--- src/rtl/eccop_csr.sv ---
// eccop_csr: Avalon-MM control/status register responder for the ECC coprocessor (one wait state).
// Define ECCOP_CSR_CYCLE_COUNTER_EN to implement the CYCLES busy-cycle counter at word 3.
module eccop_csr #(
    parameter int          aw       = 32,
    parameter int          dw       = 4,
    parameter logic [31:0] ID_VALUE = 32'hECC0_0100
) (
    input  logic          clk,
    input  logic          sreset,
    input  logic [aw-1:0] cmd_address,
    input  logic [dw-1:0] cmd_byteenable,
    input  logic [31:0]   cmd_writedata,
    input  logic          cmd_write,
    input  logic          cmd_read,
    output logic [31:0]   cmd_readdata,
    output logic          cmd_waitrequest,
    output logic          eng_start,
    output logic          eng_abort,
    output logic [13:0]   eng_pc,
    input  logic          eng_done,
    input  logic          eng_error,
    output logic          irq
);

    typedef enum logic {IDLE, ACK} state_t;

    state_t      state;
    logic        irq_en;
    logic        busy;
    logic        done_flag;
    logic        error_flag;
    logic        start_rej;
    logic [13:0] word;
    logic        commit;
    logic        ctrl_wr;
    logic        status_wr;
    logic        pc_wr;
    logic        start_ok;
    logic        start_rejected;
    logic        abort_ok;
    logic [31:0] cycles_rd;
    logic [31:0] rd_mux;
    logic        unused_bits;

    assign word           = cmd_address[13:0];
    // The request is still held during ACK, so writes commit from the live bus at the end of ACK.
    assign commit         = (state == ACK) && cmd_write;
    assign ctrl_wr        = commit && (word == 14'd0) && cmd_byteenable[0];
    assign status_wr      = commit && (word == 14'd1) && cmd_byteenable[0];
    assign pc_wr          = commit && (word == 14'd2);
    assign start_ok       = ctrl_wr && cmd_writedata[0] && !busy;
    assign start_rejected = ctrl_wr && cmd_writedata[0] && busy;
    assign abort_ok       = ctrl_wr && cmd_writedata[2] && busy;
    assign unused_bits    = ^{cmd_address[aw-1:14], cmd_byteenable[dw-1:2], cmd_writedata[31:14]};

    always_comb begin
        rd_mux = '0;
        case (word)
            14'd0:   rd_mux = {29'd0, 1'b0, irq_en, 1'b0};
            14'd1:   rd_mux = {28'd0, start_rej, error_flag, done_flag, busy};
            14'd2:   rd_mux = {18'd0, eng_pc};
            14'd3:   rd_mux = cycles_rd;
            14'd4:   rd_mux = ID_VALUE;
            default: rd_mux = '0;
        endcase
    end

    always_ff @(posedge clk) begin
        if (sreset) begin
            state           <= IDLE;
            cmd_waitrequest <= 1'b1;
            cmd_readdata    <= '0;
        end else begin
            case (state)
                IDLE: begin
                    if (cmd_read || cmd_write) begin
                        state           <= ACK;
                        cmd_waitrequest <= 1'b0;
                        cmd_readdata    <= cmd_read ? rd_mux : '0;
                    end else begin
                        cmd_waitrequest <= 1'b1;
                        cmd_readdata    <= '0;
                    end
                end
                ACK: begin
                    state           <= IDLE;
                    cmd_waitrequest <= 1'b1;
                    cmd_readdata    <= '0;
                end
                default: begin
                    state           <= IDLE;
                    cmd_waitrequest <= 1'b1;
                    cmd_readdata    <= '0;
                end
            endcase
        end
    end

    // Hardware status sets are OR-ed in after the W1C mask so they win over a same-cycle clear.
    always_ff @(posedge clk) begin
        if (sreset) begin
            eng_start  <= 1'b0;
            eng_abort  <= 1'b0;
            eng_pc     <= '0;
            irq_en     <= 1'b0;
            busy       <= 1'b0;
            done_flag  <= 1'b0;
            error_flag <= 1'b0;
            start_rej  <= 1'b0;
            irq        <= 1'b0;
        end else begin
            eng_start <= start_ok;
            eng_abort <= abort_ok;
            if (ctrl_wr) begin
                irq_en <= cmd_writedata[1];
            end
            if (pc_wr && cmd_byteenable[0]) begin
                eng_pc[7:0] <= cmd_writedata[7:0];
            end
            if (pc_wr && cmd_byteenable[1]) begin
                eng_pc[13:8] <= cmd_writedata[13:8];
            end
            if (start_ok) begin
                busy <= 1'b1;
            end else if (eng_done) begin
                busy <= 1'b0;
            end
            done_flag  <= eng_done | (done_flag & ~(status_wr & cmd_writedata[1]));
            error_flag <= (eng_done & eng_error) | (error_flag & ~(status_wr & cmd_writedata[2]));
            start_rej  <= start_rejected | (start_rej & ~(status_wr & cmd_writedata[3]));
            irq        <= irq_en & (done_flag | error_flag);
        end
    end

`ifdef ECCOP_CSR_CYCLE_COUNTER_EN
    logic [31:0] cycles;

    always_ff @(posedge clk) begin
        if (sreset) begin
            cycles <= '0;
        end else if (start_ok) begin
            cycles <= '0;
        end else if (busy && (cycles != 32'hFFFF_FFFF)) begin
            cycles <= cycles + 32'd1;
        end
    end

    assign cycles_rd = cycles;
`else
    assign cycles_rd = '0;
`endif

endmodule
--- config.mk ---
export PLATFORM = asap7
export DESIGN_NAME = eccop_csr
export DESIGN_NICKNAME = d
export VERILOG_FILES = /design/src/rtl/eccop_csr.sv
export SDC_FILE = /design/constraint.sdc
export NUM_CORES = 1
export LEC_CHECK = 0
export ABC_AREA = 1
export BUFFER_PORTS_ARGS = -buffer_cell BUFx4_ASAP7_75t_R
export CORE_UTILIZATION = 50
export CORNER = WC
export CTS_CLUSTER_DIAMETER = 30
export CTS_CLUSTER_SIZE = 16
export DETAILED_ROUTE_END_ITERATION = 8
export GPL_ROUTABILITY_DRIVEN = 0
export HOLD_SLACK_MARGIN = 6.0
export PLACE_DENSITY = 0.84
export SLEW_MARGIN = 40
export SYNTH_ARGS = -nofsm -noshare
export SYNTH_HDL_FRONTEND = slang
export SYNTH_SLANG_ARGS = --single-unit
export TNS_END_PERCENT = 1
--- constraint.sdc ---
# times in ps, capacitances in fF
create_clock -name clk -period 500 [get_ports clk]
set_input_delay 100 -clock clk [delete_from_list [all_inputs] [get_ports clk]]
set_output_delay 100 -clock clk [all_outputs]
set_load 1 [all_outputs]
* Word level (Yosys, flattened, before mapping)
Index checks and enable logic that the tools add are counted.
** Word-level totals
- Flip-flop bits (word level) :: 56
- Input bits :: 74
- Output and inout bits :: 50
- Word-level logic and storage cells :: 59
** Cells by class
- Eq/ne operators :: 3
- Muxes and demuxes :: 10
- Bitwise gates (word level) :: 16
- Reductions and logical operators :: 17
** Operator list (number)
- 32-bit case mux with 4 select lines :: 1
- 32-bit two-way mux :: 2
- 32-bit case mux with 2 select lines :: 1
- 14-bit by 1-bit equality test with 1-bit output (second input constant) :: 1
- 14-bit by 2-bit equality test with 1-bit output (second input constant) :: 1
- 14-bit by 3-bit equality test with 1-bit output (second input constant) :: 1
- 14-bit logical NOT :: 1
- 1-bit logical AND :: 13
- 1-bit AND :: 8
- 1-bit two-way mux :: 4
- 1-bit NOT :: 4
- 1-bit bitwise OR :: 4
- 1-bit case mux with 2 select lines :: 2
- 2-bit nonzero test :: 1
- 1-bit logical NOT :: 1
- 1-bit logical OR :: 1

* Logic depth before layout (Yosys ltp)
Gate-level depths: netlist of the first run.
- Depth in word-level cells :: 7
- Mapped depth :: 8
- Gate-level depth less buffers :: 8

* Worst setup path after synthesis of the first run
Ideal clock, no wire load.
- Path type :: input to register
- From :: in sreset
- To :: reg cmd_readdata[10]
- Setup time :: 28.3 ps
- Data arrival time :: 337.8 ps
- Required time :: 471.7 ps
- Setup slack :: 133.9 ps
- Cell stages on the path :: 6
- Path buffers :: 1
- Cells stage by stage :: BUFx3 -> INVx1 -> NAND2x1 -> NOR2x1 -> AND4x2 -> AND2x2
** RTL lines
- start: declaration :: RTL line 9 : input logic sreset,
- end signal: assignment :: RTL line 79 : cmd_readdata <= cmd_read ? rd_mux : '0;
- end: declaration :: RTL line 15 : output logic [31:0] cmd_readdata,

* Final worst setup path of the first run
- From :: reg state
- To :: reg eng_pc[4]
** On the way
- Cells in the longest elaborated chain, start to end :: 3
** RTL lines
- start: declaration :: RTL line 27 : state_t state;
- start signal: assignment :: RTL line 70 : state <= IDLE;
- start signal: assignment :: RTL line 77 : state <= ACK;
- start signal: assignment :: RTL line 86 : state <= IDLE;
- 1-bit logical AND :: RTL line 47 : assign commit = (state == ACK) && cmd_write;
- 1-bit logical AND :: RTL line 50 : assign pc_wr = commit && (word == 14'd2);
- 1-bit logical AND :: RTL line 117 : if (pc_wr && cmd_byteenable[0]) begin
- end signal: assignment :: RTL line 118 : eng_pc[7:0] <= cmd_writedata[7:0];
- end: declaration :: RTL line 19 : output logic [13:0] eng_pc,
Every way passes these cells.
A chain may end at the register's enable or synchronous reset.

==> results of run 1 <==
## cell usage in the layout (no fill, tap or decap), types with 2 or more instances in the layout
master and count:
BUFx4 74, INVx1 51, DFFHQNx1 39, NAND3x1 22, AOI21x1 22, OAI21x1 20
NOR2x1 18, NAND2x1 12, TIELOx1 11, AND2x2 9, BUFx2 8, NOR2x2 3
INVx2 3, OR4x1 3, AND3x1 3, NAND2x2 2, AOI211x1 2, BUFx4f 2
## cell families (layout without fill, tap and decap cells)
logic type,count (synthesis),count (layout),share of synthesized area
buffers and inverters,80,141,0.151
other,1,11,0.00143
DFF,39,39,0.371
and+or+nand+nor,77,77,0.299
AOI/OAI and AO/OA,46,46,0.178
## worst max-delay path, cell delays in order, from the launching register on
cell      delay [ps]
DFFHQNx1          95
INVx1             25
AND3x1            99
INVx1            105
OAI21x1           42
AOI21x1           20
## metrics by stage
stage                     worst slack [ps]  instances
after floorplan                        134        253
after global placement                81.0        362
after detailed placement              78.6        362
after CTS                              113        370
after global routing                  88.4        370
final                                  109        370
## sequential cells by signal, indices dropped and copies added, names as in the netlist
name / count
cmd_readdata: 15
start_rej: 1
cmd_waitrequest: 1
busy: 1
eng_abort: 1
eng_start: 1
state: 1
eng_pc: 14
irq: 1
done_flag: 1
irq_en: 1
error_flag: 1
## power breakdown
group	leakage [nW]	switching, mW	internal (mW)	total [mW]
registers	99.5	0.000297	0.0726	0.0730
clock network	18.4	0.0241	0.0293	0.0535
logic	413	0.00810	0.00678	0.0153
## synth_stat cells (2+ instances only)
library cell / instances
BUFx2: 21
NAND3x1: 22
NOR2x2: 3
AOI21x1: 22
BUFx3: 2
OR4x1: 3
INVx1: 51
NAND2x2: 2
NOR2x1: 18
AND2x2: 9
NAND2x1: 12
INVx2: 3
DFFHQNx1: 39
AOI211x1: 2
AND3x1: 3
OAI21x1: 20
## layout make-up
cell class,instances,area share
Tap cell,56,0.0413
Multi-Input combinational cell,123,0.370
Inverter,55,0.0634
Sequential cell,39,0.288
Tie cell,11,0.0122
Timing Repair Buffer,78,0.199
Clock buffer,8,0.0262
## metal layers
metal | vias up | routed length, um | track usage
M1 | 861 | - | -
M2 | 1003 | 187 | 0.141
M3 | 115 | 255 | 0.141
M4 | 58 | 45 | 0.0333
M5 | 0 | 52 | 0.0416
M6 | 0 | 0 | 0
M7 | - | 0 | 0
## worst max-delay path by stage
stage	slack [ps]	cells after the start	start	end
CTS	113	5	state$_SDFF_PP0_	eng_pc[4]$_SDFFE_PP0P_
floorplan	134	6	sreset	cmd_readdata[10]$_SDFF_PP0_
detailed placement	79	7	cmd_address[8]	eng_pc[1]$_SDFFE_PP0P_
finish	109	5	state$_SDFF_PP0_	eng_pc[4]$_SDFFE_PP0P_
global placement	81	7	cmd_address[8]	eng_pc[1]$_SDFFE_PP0P_
global route	88	5	state$_SDFF_PP0_	eng_pc[7]$_SDFFE_PP0P_
==> impl_results.md, run 1 <==
* Post-CTS Hold Fix Bufs at 0
* Final wirelength at 540 um
* Syn Area/Cell at 0.126 sq um
* Largest net degree at the start of global routing at 19
* Slew Viols, Final at 0
* Vias at 2037
* First-pass GRT wire length at ~900 um
* First DRT Iteration DRCs at 20
* First-pass DRT Iterations at 3
* Layout net count at 387
* Max Cap Viol at 0
* Fmax at 2560 MHz
* Synthesis warning total at 1
* Fill cells at ~340
* Fin crit period at 391 ps
* Number of global-route vias before repair at 2093
* Synth Flop Type: DFFHQNx1
* I/O pins at 124
* Overall Power at around 140 uW
* # diodes at 0
* Mapped Area at 30.7 sq um
* CP Data Required Time at 577 ps
* Post-cts sizing count at 0
* Overflow after GRT at 0
* Final instance area at roughly 40 sq um
* Register area share after synthesis at 0.371
* Drt wl/cell at between 1 and 1.5 um
* Post-layout util at 0.673
* WHS Path Cells at 2
* WHS Endpoint: eng_abort$_SDFF_PP0_
* Via density at 5.51
* Die Span X at 9.83 um
* Worst min path class: in -> reg
* Clk sinks at 39
* IO buf count at 74
* RSZ-0062 raised after global routing: no
* Antenna viol nets, final at 0
* Final Hold Vio Count at 0
* Status: finished, final reports clean
* Core ar. at 58.8 sq um
* TritonCTS Buffers at 5
* Cells after Synth at 243
* Clock Skew at 7.16 ps
* CTS tree: done
* RR Startpoint: state$_SDFF_PP0_
* Worst hold slack at about 52 ps
* Total track usage at 0.0723
* Worst skew pair latency at 80 ps
* DP HPWL at 451 um
* Setup bufs post-CTS at 0
* Setup TNS Final at 0 ps
* Critical path fanouts, max at 8
* Layout cell share with drive strength beyond 1 at 0.344
* Hold_sp: cmd_writedata[2]
* CP Capture Type: flip-flop
* DRC at 0
* R2R setup slack at about 110 ps
* Setup Crit Path Kind: reg -> reg
* Largest area contributor in the netlist: DFFHQNx1
* Clock Pin Slew Worst Setup and Hold Paths at around 57 ps
* Multi-input gate area at 14.6 sq um
* Register-to-Register Path Depth at 5
* Final setup vio count at 0
* Post-synth cell types at 27
* Root Driver: BUFx2
* LEAKAGE at approximately 530 nW
* Critical Path Start Type: flip-flop
* Register area at approximately 11 sq um
* CTS max path bufs at 2
* Asr flop ratio synth at 0
* Die area at 96.7 sq um
* Peak supply drop at 0.00124 V
* Slew margin rel. at 0.449
* CP arrival at 468 ps
* Num rows at 28
* Synth top area share at 0.371
* Synth area leaders: DFFHQNx1 37%, NAND3x1 12%, AOI21x1 8.4%
* Register bit total from synthesis at 39
* Reg2reg end: eng_pc[4]$_SDFFE_PP0P_
* Starting Density at 0.522
* Worst-margin pin slew at 176 ps
* Pwr dens at about 3600 nW/um^2
* Area Growth Syn to Fin at 28.9%
* Final period util at 0.782
* Htree depth at 2
* DP Area at 38.5 sq um
* Die height at 9.83 um
Note: power is estimated with default switching activity, not from simulation.
==> run 2: changes to the inputs <==
ABC_AREA = 0   (was 1)
CORE_UTILIZATION = 46   (was 50)
PLACE_DENSITY = 0.8   (was 0.84)
clock period = 368 ps   (was 500 ps; I/O delays follow)
==> run 2 against run 1 <==
Compared with the run above:
- power grew 23%
- sequential power grew 36%
- via count is essentially flat
- clock power grew 5.2%
- worst hold slack lost 27 ps
- non-clock buffer count grew 15
- register-to-register slack lost 84 ps
- routed wire length shrank 3.0%
- count of clock-buffer cells in the layout shrank 2
- synthesized cell count shrank 7.4%
- core utilization shrank 5.2 points
- global-route usage shrank 0.11 points
- largest cell class is now flip-flops and latches
==> impl_results.md, run 2 <==
* Status: finished, final reports clean (unchanged)
* First-pass DRT Iterations at 4 (was 3)
* CP arrival at 412 ps (was 468 ps)
* Worst-margin pin slew at 116 ps (was 176 ps)
* Most common cell after layout, fill and taps aside: BUFx4 (unchanged)
* Most flops, register: cmd_readdata (unchanged)
* Commonest cells after routing, fill and taps aside: 74 x BUFx4, 56 x INVx1, 39 x DFFHQNx1, 17 x BUFx2, 16 x NOR2x1 (was 74 x BUFx4, 51 x INVx1, 39 x DFFHQNx1, 22 x NAND3x1, 22 x AOI21x1)
* Die Span X at 9.71 um (was 9.83 um)
* Core ar. at 58.0 sq um (was 58.8 sq um)
* Cells after Synth at 225 (was 243)
* Compound-Gate Fraction of Synth Area at 0.139 (was 0.178)
* Setup ws final at 11.0 ps (was 109 ps)
* Synth top area share at 0.416 (was 0.371)
* LEAKAGE at 518 nW (was 531 nW)
* RSZ-0062 raised after global routing: no (unchanged)
* CP Capture Type: flip-flop (unchanged)
* Num rows at 28 (unchanged)
* Vias at 2036 (was 2037)
* Mapped Area at 27.4 sq um (was 30.7 sq um)
* Setup Crit Path Kind: in -> reg (was reg -> reg)
* Final period util at 0.970
* Critical path fanouts, max at 13 (was 8)
* Pwr dens at 4850 nW/um^2 (was 3580 nW/um^2)
* Final wirelength at 524 um (was 540 um)
* Worst skew pair latency at 81 ps (was 80 ps)
* Total track usage at 0.0712 (was 0.0723)
* CP Buf/Inv Count at 2 (unchanged)
* Worst min path class: in -> reg (unchanged)
* Fmax at roughly 2800 MHz
* Drt wl/cell at 1.48 um (was 1.46 um)
* CP max stage cell: OR5x1 (was INVx1)
* Dpl ws at -76.4 ps (was 78.6 ps)
* Largest family of logic cells by synthesized area: buffers and inverters (was simple AND/OR/NAND/NOR gates)
* Synth area leaders: DFFHQNx1 42%, INVx1 9.0%, BUFx2 7.5% (was DFFHQNx1 37%, NAND3x1 12%, AOI21x1 8.4%)
* CP Data Required Time at 423 ps (was 577 ps)
* Largest net degree at the start of global routing at 16 (was 19)
* Setup bufs post-CTS at 0 (unchanged)
* Post-synth cell types at 24 (was 27)
* Layout net count at 370 (was 387)
* Slew margin rel. at 0.638 (was 0.449)
* Peak supply drop at 0.00130 V (was 0.00124 V)
* Final instance area at 36.0 sq um (was 39.6 sq um)
* Htree depth at 2 (unchanged)
* Fin crit period at 357 ps
* Post-CTS Hold Fix Bufs at 0 (unchanged)
* Root Driver: BUFx2 (unchanged)
* First-pass GRT wire length at 881 um (was 910 um)
* Largest regs: cmd_readdata: 15 flops, eng_pc: 14 flops (unchanged)
* Slew Viols, Final at 0 (unchanged)
* Kind of cell adding the most delay to the critical path: simple AND/OR/NAND/NOR gates (was buffers and inverters)
* Syn Area/Cell at 0.122 sq um (was 0.126 sq um)
* Die area at 94.3 sq um (was 96.7 sq um)
* Clock Pin Slew Worst Setup and Hold Paths at 56 ps (was 57 ps)
* Overflow after GRT at 0 (unchanged)
* DP HPWL at 441 um (was 451 um)
* Clock Skew at 8.73 ps (was 7.16 ps)
* DP Cell Count at 345 (was 362)
* Critical path's largest stage delay at 89 ps (was 105 ps)
* DP Area at 35.3 sq um (was 38.5 sq um)
* Number of global-route vias before repair at 2023 (was 2093)
* M4 wire length at 55 um (was 45 um)
* First DRT Iteration DRCs at 37 (was 20)
* M3 wire length at 229 um (was 255 um)
* Register area share after synthesis at 0.416 (was 0.371)
* Register bit total from synthesis at 39 (unchanged)
* Via density at 5.77 (was 5.51)
* Starting Density at 0.472 (was 0.522)
* Max reg flops at 15 (unchanged)
* Most frequent cells after synthesis: 56 x INVx1, 39 x DFFHQNx1, 28 x BUFx2 (was 51 x INVx1, 39 x DFFHQNx1, 22 x AOI21x1, 22 x NAND3x1, 21 x BUFx2)
* Die height at 9.71 um (was 9.83 um)
* Simple-gate share of the synthesized area at 0.219 (was 0.299)
* # diodes at 0 (unchanged)
* Antenna viol nets, final at 0 (unchanged)
* CTS tree: done (unchanged)
* CTS max path bufs at 2 (unchanged)
* Layout cell share with drive strength beyond 1 at 0.414 (was 0.344)
* Post-cts sizing count at 0 (unchanged)
* Critical Path Start Type: input pin (was flip-flop)
* Largest area contributor in the netlist: DFFHQNx1 (unchanged)
* DRT M2 WL at 203 um (was 187 um)
* TritonCTS Buffers at 5 (unchanged)
* Clk sinks at 39 (unchanged)
* Count leader, synth: INVx1 (unchanged)
* IO buf count at 74 (unchanged)
* Most numerous cell on the critical path: OR5x1 (was INVx1)
* Final setup vio count at 0 (unchanged)
* Max Cap Viol at 0 (unchanged)
* Critical path cell sequence: BUFx4 > OR4x1 > OR5x1 > BUFx3 > OR5x1 > AOI21x1 (was INVx1 > AND3x1 > INVx1 > OAI21x1 > AOI21x1)
* XOR/XNOR share of the synthesized area at 0 (unchanged)
* Area Growth Syn to Fin at 31.5% (was 28.9%)
* Synthesis warning total at 1 (unchanged)
* DRC at 0 (unchanged)
* Asr flop ratio synth at 0 (unchanged)
* I/O pins at 124 (unchanged)
* Post-Layout Cell Count at 353 (was 370)
* Synthesized-area fraction occupied by adder cells at 0.00479 (was 0)
* Final Hold Vio Count at 0 (unchanged)
* Synth Flop Type: DFFHQNx1 (unchanged)
-- run 2: changes by cell type after synthesis, moves of 6 or more --
cell,change
AOI221x1,+6
BUFx2,+7
OR4x1,+12
NAND2x1,-9
OR5x1,+6
AND2x2,-8
AOI21x1,-19
OA211x2,+10
NAND3x1,-22
BUFx6f,+9
OAI21x1,-18
-- run 2: where the power goes --
part	internal, mW	total (mW)	switching, mW
Clock	0.0223	0.0563	0.0339
Combinational	0.0105	0.0189	0.00801
Sequential	0.0987	0.0994	0.000515
-- run 2: cells by family after synthesis --
group	after synthesis
AOI/OAI and AO/OA	27
adders and majority gates	1
buffers and inverters	95
DFF	39
and+or+nand+nor	62
other	1
-- run 2: layer usage --
layer | up-vias | share of wire | track usage
M7 | - | 0 | 0
M2 | 1019 | 0.39 | 0.143
M6 | 0 | 0 | 0
M4 | 41 | 0.10 | 0.0350
M1 | 838 | - | -
M3 | 138 | 0.44 | 0.133
M5 | 0 | 0.067 | 0.0396
-- run 2: area by class of cell --
class	count	area, sq um
Inverter	56	2.45
Multi-Input combinational cell	90	10.0
Clock buffer	6	0.569
Timing Repair Buffer	93	9.27
Tap cell	56	1.63
Tie cell	11	0.481
Sequential cell	39	11.4
Clock inverter	2	0.175
Fill cell	329	22.0
-- run 2: path summary, 6_finish.rpt --
check / startpoint / to / slack [ps] / cells after the start
hold reg to reg: eng_pc[4]$_SDFFE_PP0P_ / cmd_readdata[4]$_SDFF_PP0_ / 71 / 1
setup reg to reg: state$_SDFF_PP0_ / cmd_readdata[1]$_SDFF_PP0_ / 25 / 4
setup / recovery: cmd_address[6] / busy$_SDFFE_PP0P_ / 11 / 6
hold / removal: cmd_writedata[2] / eng_abort$_SDFF_PP0_ / 25 / 2
-- run 2: per-stage QoR --
step           total power, mW  hold slack, ps  TNS (ps)  utilization
3_3_place_gp             0.122            77.5     -1852        0.608
5_1_grt                  0.179            19.3         0        0.621
3_5_place_dp             0.123            78.4     -1992        0.608
2_1_floorplan            0.113            76.9      -758            -
4_1_cts                  0.175            23.9         0        0.621
6_report                 0.175            25.4         0        0.621
-- run 2: worst reg2reg max path, stage by stage, from the launching register on --
cell      delay (ps)
DFFHQNx1         100
INVx1             24
OR4x1             58
OR4x1            103
AOI21x1           34
==> run 3: changes to the inputs <==
CORE_ASPECT_RATIO = 1.75   (was not set)
==> run 3 against run 2 <==
Compared with the run above:
- first-iteration DRC count is 43% lower
- clock skew is 0.22 ps lower
- sequential power barely moved
- final area increased by 0.77%
- clock power is 0.9% lower
- maximum frequency down 0.30%
- combinational power about the same
- flip-flop and latch count unchanged
- global-route usage down 0.26 points
- critical path depth stayed put
==> impl_results.md, run 3 (same netlist as run 2, synthesis figures left out) <==
* CTS max path bufs at 2 (unchanged)
* TritonCTS Buffers at 5 (unchanged)
* Slew Viols, Final at 0 (unchanged)
* Final setup vio count at 0 (unchanged)
* Critical Path Start Type: input pin (unchanged)
* M4 GRT Util at 0.0447 (was 0.0350)
* Worst hold slack at 18.4 ps (was 25.4 ps)
* Setup bufs post-CTS at 0 (unchanged)
* Clock Skew at 8.52 ps (was 8.73 ps)
* Post-CTS Hold Fix Bufs at 0 (unchanged)
* CP Capture Type: flip-flop (unchanged)
* Peak supply drop at 0.00351 V (was 0.00130 V)
* Fill cells at 334 (was 329)
* Most flops, register: cmd_readdata (unchanged)
* First-pass GRT wire length at 828 um (was 881 um)
* Grt peak-use layer: M3 (was M2)
* DRC at 0 (unchanged)
* CP arrival at 433 ps (was 412 ps)
* First-pass DRT Iterations at 3 (was 4)
* Most numerous cell on the critical path: OR4x1 (was OR5x1)
* Number of global-route vias before repair at 1951 (was 2023)
* Setup Crit Path Kind: in -> reg (unchanged)
* Max Cap Viol at 0 (unchanged)
* Largest regs: cmd_readdata: 15 flops, eng_pc: 14 flops (unchanged)
* Final wirelength at 517 um (was 524 um)
* Num rows at 37 (was 28)
* Area Growth Syn to Fin at 32.6% (was 31.5%)
* Core ar. at 57.7 sq um (was 58.0 sq um)
* CP Data Required Time at 443 ps (was 423 ps)
* Die height at 12.2 um (was 9.71 um)
* Final Hold Vio Count at 0 (unchanged)
* Clock Pin Slew Worst Setup and Hold Paths at 54 ps (was 56 ps)
* Layout net count at 367 (was 370)
* DP HPWL at 448 um (was 441 um)
* Antenna viol nets, final at 0 (unchanged)
* Slew margin rel. at 0.667 (was 0.638)
* Total track usage at 0.0686 (was 0.0712)
* Overall Power at 174 uW (was 175 uW)
* Die area at 95.5 sq um (was 94.3 sq um)
* Vias at 1958 (was 2036)
* Kind of cell adding the most delay to the critical path: simple AND/OR/NAND/NOR gates (unchanged)
* Htree depth at 2 (unchanged)
* CP Buf/Inv Count at 2 (unchanged)
* Commonest cells after routing, fill and taps aside: 74 x BUFx4, 56 x INVx1, 39 x DFFHQNx1, 16 x NOR2x1, 15 x OR4x1 (was 74 x BUFx4, 56 x INVx1, 39 x DFFHQNx1, 17 x BUFx2, 16 x NOR2x1)
* Overflow after GRT at 0 (unchanged)
* M2 Use GR at 0.113 (was 0.143)
* Max reg flops at 15 (unchanged)
* Status: finished, final reports clean (unchanged)
* Setup TNS Final at 0 ps (unchanged)
* Die Span X at 7.83 um (was 9.71 um)
* RSZ-0062 raised after global routing: no (unchanged)
* Final period util at 0.973 (was 0.970)
* Root Driver: BUFx2 (unchanged)
* Starting Density at 0.474 (was 0.472)
* M3 Use GR at 0.143 (was 0.133)
* Fmax at 2790 MHz (was 2800 MHz)
* # diodes at 0 (unchanged)
* CTS tree: done (unchanged)
* Critical path cell sequence: BUFx4 > OR4x1 > OR5x1 > BUFx2 > OR4x1 > OA211x2 (was BUFx4 > OR4x1 > OR5x1 > BUFx3 > OR5x1 > AOI21x1)
* Worst skew pair latency at 80 ps (was 81 ps)
* Worst min path class: in -> reg (unchanged)
* DP Area at 35.5 sq um (was 35.3 sq um)
* Critical path fanouts, max at 7 (was 13)
* Critical path's largest stage delay at 90 ps (was 89 ps)
* Register area at 11.4 sq um (unchanged)
* I/O pins at 124 (unchanged)
* Worst-margin pin slew at 107 ps (was 116 ps)
* Clk sinks at 39 (unchanged)
* Final instance area at 36.3 sq um (was 36.0 sq um)
* LEAKAGE at 511 nW (was 518 nW)
* CP max stage cell: OR5x1 (unchanged)
* IO buf count at 74 (unchanged)
* Largest net degree at the start of global routing at 16 (unchanged)
* Layout cell share with drive strength beyond 1 at 0.408 (was 0.414)
* Pwr dens at 4800 nW/um^2 (was 4850 nW/um^2)
* First DRT Iteration DRCs at 21 (was 37)
* Drt wl/cell at 1.40 um (was 1.48 um)
* Multi-input gate area at 10.0 sq um (unchanged)
* Via density at 5.32 (was 5.77)
* Post-cts sizing count at 0 (unchanged)
* Most common cell after layout, fill and taps aside: BUFx4 (unchanged)
* Fin crit period at 358 ps (was 357 ps)
[run 3: cell count changes in the layout (fill, tap and decap cells not counted), sizes merged]
cell / previous run / this run
BUF: 99 / 97
INV: 58 / 57
[run 3: layer usage]
layer  up-vias  wire length [um]  part of all wire
M1         832                 -                 -
M2         958               155              0.30
M3         128               254              0.49
M4          40                73              0.14
M5           0                33             0.064
M6           0                 0                 0
M7           -                 0                 0
[run 3: cell type report]
class,count,area share
flip-flops and latches,39,0.314
multi-input cells,90,0.277
repair buffers,90,0.248
inverters,56,0.0675
well taps,74,0.0595
clock buffers,7,0.0189
tie cells,11,0.0133
clock inverters,1,0.00201
[run 3: worst paths after layout]
check                                             from                         end  slack (ps)  depth (start not counted)
worst min register to register  eng_pc[6]$_SDFFE_PP0P_  cmd_readdata[6]$_SDFF_PP0_          70                          1
worst max register to register        state$_SDFF_PP0_  cmd_readdata[1]$_SDFF_PP0_          32                          4
worst min-delay path                            sreset           busy$_SDFFE_PP0P_          18                          2
worst max-delay path                    cmd_address[6]      eng_pc[4]$_SDFFE_PP0P_          10                          6
[run 3: through the flow]
step / cells / setup WS, ps / utilization
floorplan: 235 / -33.3 / -
global placement: 360 / -71.5 / 0.615
detailed placement: 360 / -70.7 / 0.615
CTS: 368 / 14.6 / 0.628
global route: 368 / 15.2 / 0.628
finish: 368 / 9.95 / 0.628
[run 3: power breakdown]
group / switching, mW / internal [mW] / total, mW
Sequential: 0.000540 / 0.0987 / 0.0993
Clock: 0.0312 / 0.0246 / 0.0558
Combinational: 0.00806 / 0.0105 / 0.0190
Total: 0.0398 / 0.134 / 0.174
